## config.mk

```make
export PLATFORM = asap7
export DESIGN_NAME = matrix_feeder
export DESIGN_NICKNAME = d
export VERILOG_FILES = /design/src/rtl/matrix_feeder.sv
export SDC_FILE = /design/constraint.sdc
export NUM_CORES = 1
export LEC_CHECK = 0
export BUFFER_PORTS_ARGS = -buffer_cell BUFx2_ASAP7_75t_R
export CAP_MARGIN = 40
export CORE_ASPECT_RATIO = 0.5
export CORE_MARGIN = 1
export CORE_UTILIZATION = 45
export CORNER = WC
export DETAILED_ROUTE_END_ITERATION = 16
export PLACE_DENSITY = 0.69
export SLEW_MARGIN = 20
export SYNTH_ARGS = -nofsm -noshare
export SYNTH_HDL_FRONTEND = slang
export SYNTH_SLANG_ARGS = --single-unit
```

## constraint.sdc

```tcl
# times in ps, capacitances in fF
create_clock -name clk_i -period 680 [get_ports clk_i]
set_input_delay 68 -clock clk_i [delete_from_list [all_inputs] [get_ports clk_i]]
set_output_delay 68 -clock clk_i [all_outputs]
set_load 0.5 [all_outputs]
```

## src/rtl/matrix_feeder.sv

```systemverilog
// matrix_feeder: captures two signed DIM x DIM matrices on start, clears the
// systolic array, then feeds diagonally skewed operands into its left (A rows)
// and top (B columns) edges, and pulses done once every PE holds its result.
// Optional feature: define MATRIX_FEEDER_ABORT_EN to add an abort_i port that
// abandons a running job and clears the array.
module matrix_feeder #(
  parameter int DATA_WIDTH = 32,
  parameter int DIM        = 4
) (
  input  logic                          clk_i,
  input  logic                          rst_i,
  input  logic                          start_i,
`ifdef MATRIX_FEEDER_ABORT_EN
  input  logic                          abort_i,
`endif
  input  logic [DIM*DIM*DATA_WIDTH-1:0] a_mat_i,
  input  logic [DIM*DIM*DATA_WIDTH-1:0] b_mat_i,
  output logic [DIM*DATA_WIDTH-1:0]     a_row_o,
  output logic [DIM*DATA_WIDTH-1:0]     b_col_o,
  output logic                          pe_rst_no,
  output logic                          busy_o,
  output logic                          done_o
);

  // One counter serves both FEED (0..2*DIM-2) and DRAIN (0..DIM-2).
  localparam int CW = $clog2(2 * DIM);
  localparam logic [CW-1:0] FEED_LAST  = CW'(2 * DIM - 2);
  localparam logic [CW-1:0] DRAIN_LAST = CW'(DIM - 2);

  typedef enum logic [2:0] {
    IDLE,
    CLEAR,
    FEED,
    DRAIN,
    DONE
  } state_t;

  state_t                        state_q, state_d;
  logic [CW-1:0]                 cnt_q, cnt_d;
  logic [DIM*DIM*DATA_WIDTH-1:0] a_reg, b_reg;
  logic [DIM*DATA_WIDTH-1:0]     a_row_d, b_col_d;
  logic                          pe_rst_n_d, busy_d, done_d;
  logic                          abort_hit;

`ifdef MATRIX_FEEDER_ABORT_EN
  assign abort_hit = abort_i && (state_q != IDLE);
`else
  assign abort_hit = 1'b0;
`endif

  // Next-state and counter sequencing; abort overrides everything but reset.
  always_comb begin
    state_d = state_q;
    cnt_d   = cnt_q;
    case (state_q)
      IDLE: begin
        if (start_i) begin
          state_d = CLEAR;
          cnt_d   = '0;
        end
      end
      CLEAR: begin
        state_d = FEED;
        cnt_d   = '0;
      end
      FEED: begin
        if (cnt_q == FEED_LAST) begin
          state_d = DRAIN;
          cnt_d   = '0;
        end else begin
          cnt_d = cnt_q + CW'(1);
        end
      end
      DRAIN: begin
        if (cnt_q == DRAIN_LAST) begin
          state_d = DONE;
          cnt_d   = '0;
        end else begin
          cnt_d = cnt_q + CW'(1);
        end
      end
      DONE: begin
        state_d = IDLE;
        cnt_d   = '0;
      end
      default: begin
        state_d = IDLE;
        cnt_d   = '0;
      end
    endcase
    if (abort_hit) begin
      state_d = IDLE;
      cnt_d   = '0;
    end
  end

  // Output values for the upcoming cycle, so every port comes straight off a flop.
  always_comb begin
    int t;
    t          = int'(cnt_d);
    a_row_d    = '0;
    b_col_d    = '0;
    pe_rst_n_d = !((state_d == CLEAR) || abort_hit);
    busy_d     = (state_d != IDLE);
    done_d     = (state_d == DONE);
    if (state_d == FEED) begin
      for (int i = 0; i < DIM; i++) begin
        if ((t >= i) && (t - i < DIM)) begin
          a_row_d[i*DATA_WIDTH +: DATA_WIDTH] =
            a_reg[(i*DIM + (t - i))*DATA_WIDTH +: DATA_WIDTH];
          b_col_d[i*DATA_WIDTH +: DATA_WIDTH] =
            b_reg[((t - i)*DIM + i)*DATA_WIDTH +: DATA_WIDTH];
        end
      end
    end
  end

  // State, counter and registered outputs; reset holds the array cleared.
  always_ff @(posedge clk_i) begin
    if (rst_i) begin
      state_q   <= IDLE;
      cnt_q     <= '0;
      a_row_o   <= '0;
      b_col_o   <= '0;
      pe_rst_no <= 1'b0;
      busy_o    <= 1'b0;
      done_o    <= 1'b0;
    end else begin
      state_q   <= state_d;
      cnt_q     <= cnt_d;
      a_row_o   <= a_row_d;
      b_col_o   <= b_col_d;
      pe_rst_no <= pe_rst_n_d;
      busy_o    <= busy_d;
      done_o    <= done_d;
    end
  end

  // Operand matrices are sampled only at the accepting edge.
  always_ff @(posedge clk_i) begin
    if (!rst_i && (state_q == IDLE) && start_i) begin
      a_reg <= a_mat_i;
      b_reg <= b_mat_i;
    end
  end

endmodule

```

==> results by group, run 1 <==
Outcome
  • Outcome: complete, no violations

Floorplan
  • Initial core utilization: 45.4%
  • Rows: 106
  • Core ar.: about 1700 um2
  • DIE AREA: 1840 um2
  • Die width: 59.7 um
  • Die Span Y: 30.9 um
  • Ports: between 1000 and 1500

Setup path
  • Crit path from: state_q[0]
  • Required time worst endpoint: 792 ps
  • Worst path arrival time: roughly 770 ps
  • CP max FO: 23
  • RR Startpoint: state_q[0]
  • Critical Path Source Type: flip-flop
  • CP endpoint kind: flip-flop
  • WS Path Type: reg2reg

Finish
  • Share of layout cells above drive strength 1: 49.8%
  • P&R area growth vs syn: 37.7%
  • Sequential cell area: 376 um2
  • Multi-input logic area: 319 um2
  • FILL cells: 7418
  • NumNets Final: slightly below 10000
  • Diodes inserted: 0
  • Commonest non-fill, non-tap cell in the layout: BUFx2
  • Commonest cells after routing, fill and taps aside: BUFx2 (3560), DFFHQNx1 (1288), AO21x1 (1094)

Clocking
  • Postcts setup bufs: 0
  • CTS H-Tree Depth: 2
  • CTS tree: built
  • TritonCTS sink count: ~1300
  • Num CTS Buffers: 60
  • Clk Latency, worst-skew pair: 136 ps
  • Clock Pin Slew Worst Setup and Hold Paths: 25 ps
  • CTS root buf: BUFx16f
  • CTS Buffer Depth: 3

Logic synthesis
  • Warnings from Yosys: 1
  • Post-synth cell types: 40
  • Area leader, netlist: DFFHQNx1
  • Yosys top cell area share: 50.1%
  • Syn avg cell area: about 0.13 um2
  • Ys async rst share: 0%
  • Register area share after synthesis: 50.1%
  • Largest cells by area after synthesis: DFFHQNx1 (50%), AO21x1 (13%), NOR2x1 (12%)
  • Yosys reg bits: 1288
  • Post-Synthesis Cell Area: 749 um2
  • Top FF cell, synth: DFFHQNx1
  • Synthesized net count: 6606
  • Mapped Cells: 5579

Hold path
  • Min-delay src: b_mat_i[490]
  • Worst hold path type: in2reg

STA
  • Fmax achieved: 1.51 GHz
  • Final critical-path required period: approximately 660 ps
  • Worst rel slew slack: roughly a third
  • Final Hold Vio Count: 0
  • Fin Hold WS: 14.3 ps
  • TNS Setup: 0 ps
  • Worst Tran Pin Value: around 210 ps
  • Unrepaired setup endpoints after global routing: no
  • Clk_skew: between 15 and 20 ps
  • Final Max Slew Viols: 0
  • Final worst path period share: roughly 97%
  • Setup Viol. Count Final: 0

Power
  • Pleak: 12700 nW
  • Peak VDD IR: 2920 uV
  • Final Total Pwr: 5.18 mW
  • PD cells: 5020 nW/um2

Route
  • M3 wire length: 12.3 mm
  • M2 wire length: just over 8 mm
  • Via count: 66700
  • Antenna Nets Post-Route: 0
  • DR iter-0 viols: 1793
  • Vias per cell: slightly above 7
  • Drt total wl: 25.6 mm
  • M4 wire length: between 2 and 3 mm
  • Residual DRC: 0
  • Wire length per cell: approximately 2.8 um
  • Top Metal Used: M7
  • Total iterations of the first detailed-routing run: 5

Placed design
  • PortBufs: approximately 1300
  • RD Place Congestion: around 0.65
  • Detail Placement HPWL: 18.4 mm

Flow run
  • Maxcap violations: 0

GRT
  • Total Routing Usage GR: 15.5%
  • GR Overflow Total: 0
  • Vias in the first global route: approximately 58000
  • First-pass GRT wire length: 34.8 mm
  • Pin count of the biggest net entering global routing: 92
## synth_stat cells, types with 2 or more instances
| cell type | instances |
|---|---|
| AOI21x1 | 62 |
| AO32x1 | 24 |
| NAND2x1 | 296 |
| NAND2x2 | 2 |
| AND4x1 | 3 |
| OAI21x1 | 24 |
| AND3x1 | 2 |
| OR3x1 | 33 |
| AO21x1 | 1095 |
| NOR2x1 | 1053 |
| DFFHQNx1 | 1288 |
| AND5x1 | 2 |
| INVx1 | 513 |
| BUFx2 | 380 |
| AND2x2 | 117 |
| OAI22x1 | 12 |
| NOR2x2 | 5 |
| AO221x1 | 48 |
| AOI211x1 | 6 |
| AO222x2 | 2 |
| OR2x2 | 46 |
| OA222x2 | 43 |
| BUFx12f | 3 |
| OA21x2 | 158 |
| BUFx6f | 8 |
| BUFx3 | 29 |
| NOR3x1 | 6 |
| AO22x1 | 10 |
| OA33x2 | 5 |
| OA22x2 | 36 |
| OA211x2 | 259 |
## stage by stage
step / setup slack (ps) / util [%] / std cells / area (um2)
after floorplan: 156 / - / 5579 / 749
after global placement: 54.1 / 50.6 / 6915 / 835
after detailed placement: 39.9 / 50.6 / 6917 / 835
after CTS: 31.8 / 58.9 / 8433 / 973
after global routing: 1.17 / 62.5 / 9238 / 1030
final: 19.5 / 62.5 / 9238 / 1030
## report_power, final
part           switching (mW)  total, mW  leakage (nW)  internal (mW)
clock network           0.620       1.45           729          0.825
logic                   0.477       1.18          8170          0.695
registers               0.274       2.55          3770           2.28
## cell families (layout without fill, tap and decap cells)
family	after synthesis	after routing	synth area share (%)
AOI/OAI and AO/OA	1787	1787	24.1
and+or+nand+nor	1568	1568	18.4
DFF	1288	1288	50.1
buffers and inverters	934	4273	7.31
xor gates and xnor gates	2	2	0.0448
## layer usage
| layer | vias to the layer above | track usage (%) |
|---|---|---|
| M1 | 24900 | - |
| M6 | 2 | 0 |
| M2 | 34800 | 32.1 |
| M5 | 12 | 8.44 |
| M4 | 1570 | 4.79 |
| M3 | 5375 | 30.8 |
| M7 | - | 0.0450 |
## timing repair
item	4_1_cts	5_1_grt
hold endpoints to repair	1031	403
endpoints found under the setup margin	0	3
hold buffers	1407	801
gates resized for setup	0	2
## final timing paths
path	to	cells past startpoint	slack (ps)
worst min register to register	a_row_o[52]	1	71
worst min-delay path	b_reg[490]	3	14
worst max register to register	a_row_o[95]	8	19
worst max-delay path	a_row_o[95]	8	19
## cell type report
cell class	count	share of cell area, %
Tap cell	320	0.904
Inverter	513	2.17
Clock buffer	90	3.04
Clock inverter	19	0.309
Sequential cell	1288	36.4
Multi-Input combinational cell	3357	30.9
Timing Repair Buffer	3651	26.3
## worst max-delay path: stages (launching register included)
cell and delay (ps):
DFFHQNx1 118, XNOR2x1 50, AND5x1 78, AOI211x1 47, BUFx5 83, AND2x2 54, OAI21x1 55, BUFx4 98
AOI21x1 29
No activity file was read; power rests on OpenSTA's default activity.
==> run 2, diff against run 1 <==
--- a/config.mk
+++ b/config.mk
@@ -5,14 +5,12 @@
 export SDC_FILE = /design/constraint.sdc
 export NUM_CORES = 1
 export LEC_CHECK = 0
-export BUFFER_PORTS_ARGS = -buffer_cell BUFx2_ASAP7_75t_R
 export CAP_MARGIN = 40
 export CORE_ASPECT_RATIO = 0.5
-export CORE_MARGIN = 1
 export CORE_UTILIZATION = 45
 export CORNER = WC
 export DETAILED_ROUTE_END_ITERATION = 16
-export PLACE_DENSITY = 0.69
+export DONT_BUFFER_PORTS = 1
 export SLEW_MARGIN = 20
 export SYNTH_ARGS = -nofsm -noshare
 export SYNTH_HDL_FRONTEND = slang
==> run 2 against run 1 <==
The run now ends with hold timing unresolved. Sequential share of layout area increased by 2.6 points. Via count decreased by 8.6%. Register-to-register slack improved by 7 ps. Die area unchanged. Total power increased by 2.3%. Clock skew decreased by 2.7 ps. First-iteration DRC count decreased by 17%. Combinational power increased by 10%. Clock-buffer cell count increased by 3. Cell area decreased by 6.7%. Non-clock buffer count decreased by 957. Worst setup slack improved by 6.8 ps. Largest cell class unchanged. Largest power group unchanged.
==> results by group, run 2 (same netlist as run 1, synthesis figures left out) <==
Power
  • PD cells: 5500 nW/um2 (+9.6%)
  • Pleak: 11600 nW (-8.3%)
  • Clock power share: 27.5% (-0.4 points)
  • Net switching power: 1.38 mW (+0.67%)
  • Gate power share: 24.6% (+1.8 points)
  • Int Power: 3.91 mW (+2.9%)
  • Reg power frac: 47.9% (-1.4 points)
  • Sw frac: 26.0% (-0.42 points)
  • Peak VDD IR: 3260 uV (+12%)

Setup path
  • Worst path arrival time: 778 ps (+5 ps)
  • Worst r2r dst: b_col_o[108]
  • Flop2flop setup slack: 26 ps (+7 ps)
  • RR Startpoint: state_q[0]
  • Cell depth of the worst flop-to-flop path: 8 (unchanged)
  • Critical Path Source Type: flip-flop
  • Required time worst endpoint: 804 ps (+12 ps)
  • WS Path Type: reg2reg
  • CP endpoint kind: flip-flop
  • CP max FO: 41 (+78%)

Clocking
  • Clk Latency, worst-skew pair: 138 ps (+2 ps)
  • Clock Pin Slew Worst Setup and Hold Paths: 27 ps (about the same)
  • TritonCTS sink count: 1288 (unchanged)
  • Num CTS Buffers: 61 (+1.7%)
  • Postcts setup bufs: 0 (unchanged)
  • CTS H-Tree Depth: 2 (unchanged)
  • CTS tree: built
  • CTS Buffer Depth: 3 (unchanged)
  • CTS root buf: BUFx16f

Floorplan
  • Die Span Y: 30.9 um (unchanged)
  • Core ar.: 1650 um2 (unchanged)
  • Initial core utilization: 45.4% (unchanged)
  • Die width: 59.7 um (unchanged)
  • Rows: 106 (unchanged)
  • DIE AREA: 1840 um2 (unchanged)
  • Ports: 1286 (unchanged)

Placed design
  • PortBufs: 0 (-100%)
  • Worst slack, placed: -6.41 ps (-46.3 ps)
  • Cells after DPL: 5636 (-19%)
  • Detail Placement HPWL: 16.7 mm (-9.3%)
  • RD Place Congestion: 0.699 (+6.9%)

GRT
  • GR Overflow Total: 0 (unchanged)
  • Pin count of the biggest net entering global routing: 84 (-8.7%)
  • First-pass GRT wire length: 31.2 mm (-10%)
  • Total Routing Usage GR: 14.0% (-1.4 points)
  • Vias in the first global route: 49300 (-15%)

Finish
  • Share of layout cells above drive strength 1: 43.8% (-6.0 points)
  • Commonest cells after routing, fill and taps aside: BUFx2 (2605), DFFHQNx1 (1287), AO21x1 (1094)
  • P&R area growth vs syn: 28.5%
  • FILL cells: 7993 (+7.8%)
  • Commonest non-fill, non-tap cell in the layout: BUFx2
  • NumNets Final: 8942 (-9.7%)
  • Post-route insts no fill: 8286 (-10%)
  • Diodes inserted: 0 (unchanged)

Flow run
  • Maxcap violations: 0 (unchanged)

STA
  • Final critical-path required period: 654 ps (-6.80 ps)
  • Worst Tran Pin Value: 249 ps (+34.6 ps)
  • Fin Hold WS: -13.2 ps (-27.5 ps)
  • Final Max Slew Viols: 0 (unchanged)
  • Final WS setup: 26.3 ps (+6.80 ps)
  • Final worst path period share: 96.1% (-1.0 points)
  • TNS Setup: 0 ps (unchanged)
  • Clk_skew: 16.1 ps (-2.72 ps)
  • Fmax achieved: 1.53 GHz (+1.0%)
  • Setup Viol. Count Final: 0 (unchanged)
  • Final Hold Vio Count: 520 (+520)
  • Unrepaired setup endpoints after global routing: no
  • Worst rel slew slack: 22.2% (-11 points)

Route
  • Vias per cell: 7.36 (+2.0%)
  • Total iterations of the first detailed-routing run: 4 (-1)
  • DR iter-0 viols: 1487 (-17%)
  • M2 wire length: 7.66 mm (-7.2%)
  • Antenna Nets Post-Route: 0 (unchanged)
  • Residual DRC: 0 (unchanged)
  • M4 wire length: 2.31 mm (-19%)
  • M3 wire length: 11.5 mm (-6.2%)
  • Wire length per cell: 2.87 um (+3.7%)
  • Drt total wl: 23.8 mm (-7.0%)
  • Via count: 61000 (-8.6%)

Hold path
  • Endpoint, Worst Hold: b_reg[306]
  • Min-delay src: b_mat_i[306]
  • Hold Path Depth: 3 (unchanged)
  • Worst hold path type: in2reg

Outcome
  • Outcome: finished, violations left
  • Failing checks: hold timing
==> run 2: cell count changes in the layout (fill, tap and decap cells not counted), moves of 2 or more <==
cell	before	now
INVx3	8	11
BUFx3	32	38
BUFx2	3560	2605
BUFx5	30	26
CKINVDCx5p33	1	3
BUFx4f	8	5
BUFx16f	7	9
==> run 2: worst max path at each step <==
stage,from,end,slack [ps],depth (start not counted)
finish,state_q[0],b_col_o[108],26,8
global route,cnt_q[1],a_row_o[87],5,8
CTS,state_q[0],a_row_o[87],6,8
detailed placement,state_q[0],a_row_o[104],-6,8
global placement,state_q[0],a_row_o[104],0.06,8
floorplan,cnt_q[2],a_row_o[106],156,9
==> run 2: cell type report <==
| cell class | instances | area [um2] | share of cell area [%] |
|---|---|---|---|
| clock buffers | 93 | 31.7 | 3.30 |
| well taps | 320 | 9.33 | 0.969 |
| inverters | 513 | 22.4 | 2.33 |
| repair buffers | 2694 | 202 | 20.9 |
| multi-input cells | 3357 | 319 | 33.1 |
| flip-flops and latches | 1288 | 376 | 39.0 |
| clock inverters | 21 | 3.25 | 0.338 |
==> run 2: power by group through the flow <==
stage,sequential [mW],clock [mW],combinational [mW]
floorplan,2.54,0,0.770
global placement,2.58,0,0.828
detailed placement,2.58,0,0.835
CTS,2.53,1.45,1.06
global route,2.55,1.51,1.36
finish,2.54,1.46,1.30
==> run 2: stage by stage <==
stage | utilization [%] | total power [mW] | area [um2]
after global placement | 44.9 | 3.41 | 741
after detailed placement | 45.0 | 3.42 | 742
final | 58.3 | 5.30 | 963
after floorplan | - | 3.31 | 749
after CTS | 52.2 | 5.04 | 861
after global routing | 58.3 | 5.42 | 963
==> run 2: layer usage <==
| layer | global-route usage, % | up-vias | part of all wire, % |
|---|---|---|---|
| M2 | 27.8 | 32100 | 32 |
| M3 | 26.4 | 4423 | 48 |
| M6 | 0.00335 | 8 | 0.092 |
| M5 | 11.0 | 14 | 9.6 |
| M7 | 0 | - | 0.0084 |
| M1 | - | 23000 | - |
| M4 | 4.49 | 1438 | 9.7 |
==> run 2: timing repair <==
item | 4_1_cts | 5_1_grt
resized for setup | 0 | 2
setup endpoints to repair | 3 | 6
endpoints found under the hold margin | 1032 | 1025
hold buffers | 1151 | 1382
==> run 2: critical path: stages, from the launching register on <==
cell and delay, ps:
DFFHQNx2 120, XNOR2x1 47, AND5x1 53, AOI211x1 69, BUFx6f 77, BUFx2 113, NAND2x1 27, OA211x2 61
OA21x2 39
==> run 3, diff against run 2 <==
==> constraint.sdc (replaced) <==
# times in ps, capacitances in fF
create_clock -name clk_i -period 640 [get_ports clk_i]
set_input_delay 64 -clock clk_i [delete_from_list [all_inputs] [get_ports clk_i]]
set_output_delay 64 -clock clk_i [all_outputs]
set_load 0.5 [all_outputs]
==> run 3 against run 2 <==
The run still ends with hold timing unresolved. Sequential power is 6% higher. Global-route usage hardly changed. Flip-flop and latch count stayed put. Cell area hardly changed. Clock-buffer cell count is 1 lower. Core utilization hardly changed. Worst setup slack worse by 15 ps. Worst hold slack worse by 4.0 ps. First-iteration DRC count is 11% higher. Via count is 1.1% lower. Critical endpoint is now b_col_o[111]. Largest cell class unchanged. Largest power group unchanged.
==> results by group, run 3 (same netlist as run 1, synthesis figures left out) <==
Outcome
  • Outcome: finished, violations left
  • Failing checks: hold timing

STA
  • Clk_skew: 21.0 ps (+4.91 ps)
  • Final Max Slew Viols: 0 (unchanged)
  • Final critical-path required period: 629 ps (-25.1 ps)
  • Fin Hold WS: -17.2 ps (-3.96 ps)
  • TNS Setup: 0 ps (unchanged)
  • Setup Viol. Count Final: 0 (unchanged)
  • Fmax achieved: 1.59 GHz (+4.0%)
  • Worst rel slew slack: 25.4% (+3.1 points)
  • Final Hold Vio Count: 578 (+11%)
  • Final worst path period share: 98.2% (+2.1 points)
  • Worst Tran Pin Value: 239 ps (-10.0 ps)

Route
  • Residual DRC: 0 (unchanged)
  • Vias per cell: 7.26 (-1.4%)
  • DR iter-0 viols: 1645 (+11%)
  • Via count: 60300 (-1.1%)
  • Drt total wl: 23.7 mm (-0.60%)
  • Wire length per cell: 2.85 um (-0.82%)
  • Total iterations of the first detailed-routing run: 5 (+1)
  • Antenna Nets Post-Route: 0 (unchanged)

Finish
  • FILL cells: 8012 (+0.24%)
  • Commonest cells after routing, fill and taps aside: BUFx2 (2616), DFFHQNx1 (1288), AO21x1 (1094)
  • Finished Cell Area: 962 um2 (about the same)
  • NumNets Final: 8965 (+0.26%)
  • Diodes inserted: 0 (unchanged)
  • Share of layout cells above drive strength 1: 43.9% (+0.11 points)
  • Commonest non-fill, non-tap cell in the layout: BUFx2
  • Post-route insts no fill: 8305 (+0.23%)
  • P&R area growth vs syn: 28.5% (about the same)

Placed design
  • Detail Placement HPWL: 16.8 mm (+0.30%)
  • Cells after DPL: 5656 (+0.35%)
  • Cell Area, Placed: 744 um2 (+0.32%)
  • RD Place Congestion: 0.683 (-2.3%)
  • PortBufs: 0 (unchanged)

Setup path
  • Crit-path leading delay family: buffers and inverters
  • Max stage delay on crit path: 113 ps (-6 ps)
  • Crit path from: cnt_q[1]
  • Required time worst endpoint: 759 ps (-46 ps)
  • WS Path Type: reg2reg
  • CP max FO: 26 (-37%)
  • Critical Path Source Type: flip-flop
  • CP endpoint kind: flip-flop
  • CP bufs+invs: 3 (+1)
  • Cell Chain, Critical Path: INVx1 > AND5x1 > AOI211x1 > BUFx6f > BUFx2 > NAND2x1 > OA211x2 > OA21x2
  • RR Startpoint: cnt_q[1]
  • CP max stage cell: BUFx2
  • Worst path arrival time: 747 ps (-31 ps)

Floorplan
  • Rows: 106 (unchanged)
  • Ports: 1286 (unchanged)
  • Initial core utilization: 45.4% (unchanged)
  • Die width: 59.7 um (unchanged)
  • Core ar.: 1650 um2 (unchanged)
  • Die Span Y: 30.9 um (unchanged)
  • DIE AREA: 1840 um2 (unchanged)

GRT
  • GRT Max-Usage Layer: M2
  • Grt M3 use: 25.9% (-0.53 points)
  • Total Routing Usage GR: 14.0% (-0.029 points)
  • Vias in the first global route: 49200 (-0.12%)
  • Global routing usage on M2: 28.1% (+0.32 points)
  • GR Overflow Total: 0 (unchanged)
  • First-pass GRT wire length: 31.2 mm (-0.14%)
  • M4 GRT Util: 4.60% (+0.11 points)
  • Pin count of the biggest net entering global routing: 82 (-2.4%)

Power
  • Peak VDD IR: 2840 uV (-13%)
  • PD cells: 5800 nW/um2 (+5.5%)
  • Final Total Pwr: 5.59 mW (+5.4%)
  • Pleak: 11600 nW (about the same)

Clocking
  • TritonCTS sink count: 1288 (unchanged)
  • Clk Latency, worst-skew pair: 142 ps (+4 ps)
  • Num CTS Buffers: 60 (-1.6%)
  • CTS H-Tree Depth: 2 (unchanged)
  • Clock Pin Slew Worst Setup and Hold Paths: 30 ps (+3 ps)
  • CTS tree: built
  • Postcts setup bufs: 0 (unchanged)
  • CTS root buf: BUFx16f
  • CTS Buffer Depth: 3 (unchanged)

Hold path
  • Min-delay src: b_mat_i[247]
  • Worst hold path type: in2reg

Flow run
  • Maxcap violations: 0 (unchanged)
==> run 3: changes by cell type in the layout (fill, tap and decap cells not counted), moves of 2 or more <==
cell          previous run  this run
BUFx10                  10        12
BUFx16f                  9         5
BUFx2                 2605      2616
BUFx24                  61        58
BUFx4f                   5         8
BUFx5                   26        28
BUFx6f                  33        44
CKINVDCx5p33             3         0
==> run 3: worst paths after layout <==
path | slack, ps | depth (start not counted) | endpoint
min reg2reg | 72 | 1 | a_row_o[39]
max | 11 | 8 | b_col_o[111]
max reg2reg | 11 | 8 | b_col_o[111]
min | -17 | 3 | b_reg[247]
==> run 3: area by class of cell <==
cell class,count,area [um2],share of cell area [%]
timing repair buffer,2718,203,21.1
tap,320,9.33,0.970
inverter,513,22.4,2.33
clock inverter,17,1.92,0.200
clock buffer,92,30.9,3.21
sequential,1288,376,39.0
multi-input combinational,3357,319,33.1
==> run 3: layer usage <==
layer | up-vias | routed length [um]
M3 | 4237 | 11500
M6 | 2 | 0
M4 | 1415 | 2360
M1 | 23000 | -
M5 | 4 | 2140
M2 | 31600 | 7670
M7 | - | 2
==> run 3: timing repair <==
action / in CTS / in global routing
endpoints found under the hold margin: 1032 / 1026
gates resized for setup: 0 / 0
hold buffers: 1155 / 1385
==> run 3: power by group <==
part | switching [mW] | total (mW) | internal [mW]
Combinational | 0.527 | 1.38 | 0.849
Sequential | 0.275 | 2.70 | 2.42
Clock | 0.649 | 1.51 | 0.856
Total | 1.45 | 5.59 | 4.12
==> run 3: per-stage QoR <==
step	setup WS [ps]	util, %
finish	11.4	58.3
CTS	33.7	52.2
floorplan	116	-
global route	-0.906	58.3
detailed placement	39.8	45.1
global placement	47.4	45.1
==> run 3: worst register-to-register path: cells and delay by family, from the launching register on <==
family | cells | stage delay [ps]
buffers and inverters | 3 | 244
flip-flops | 1 | 105
AND/OR/NAND/NOR | 2 | 94
AO/OA/AOI/OAI | 3 | 172
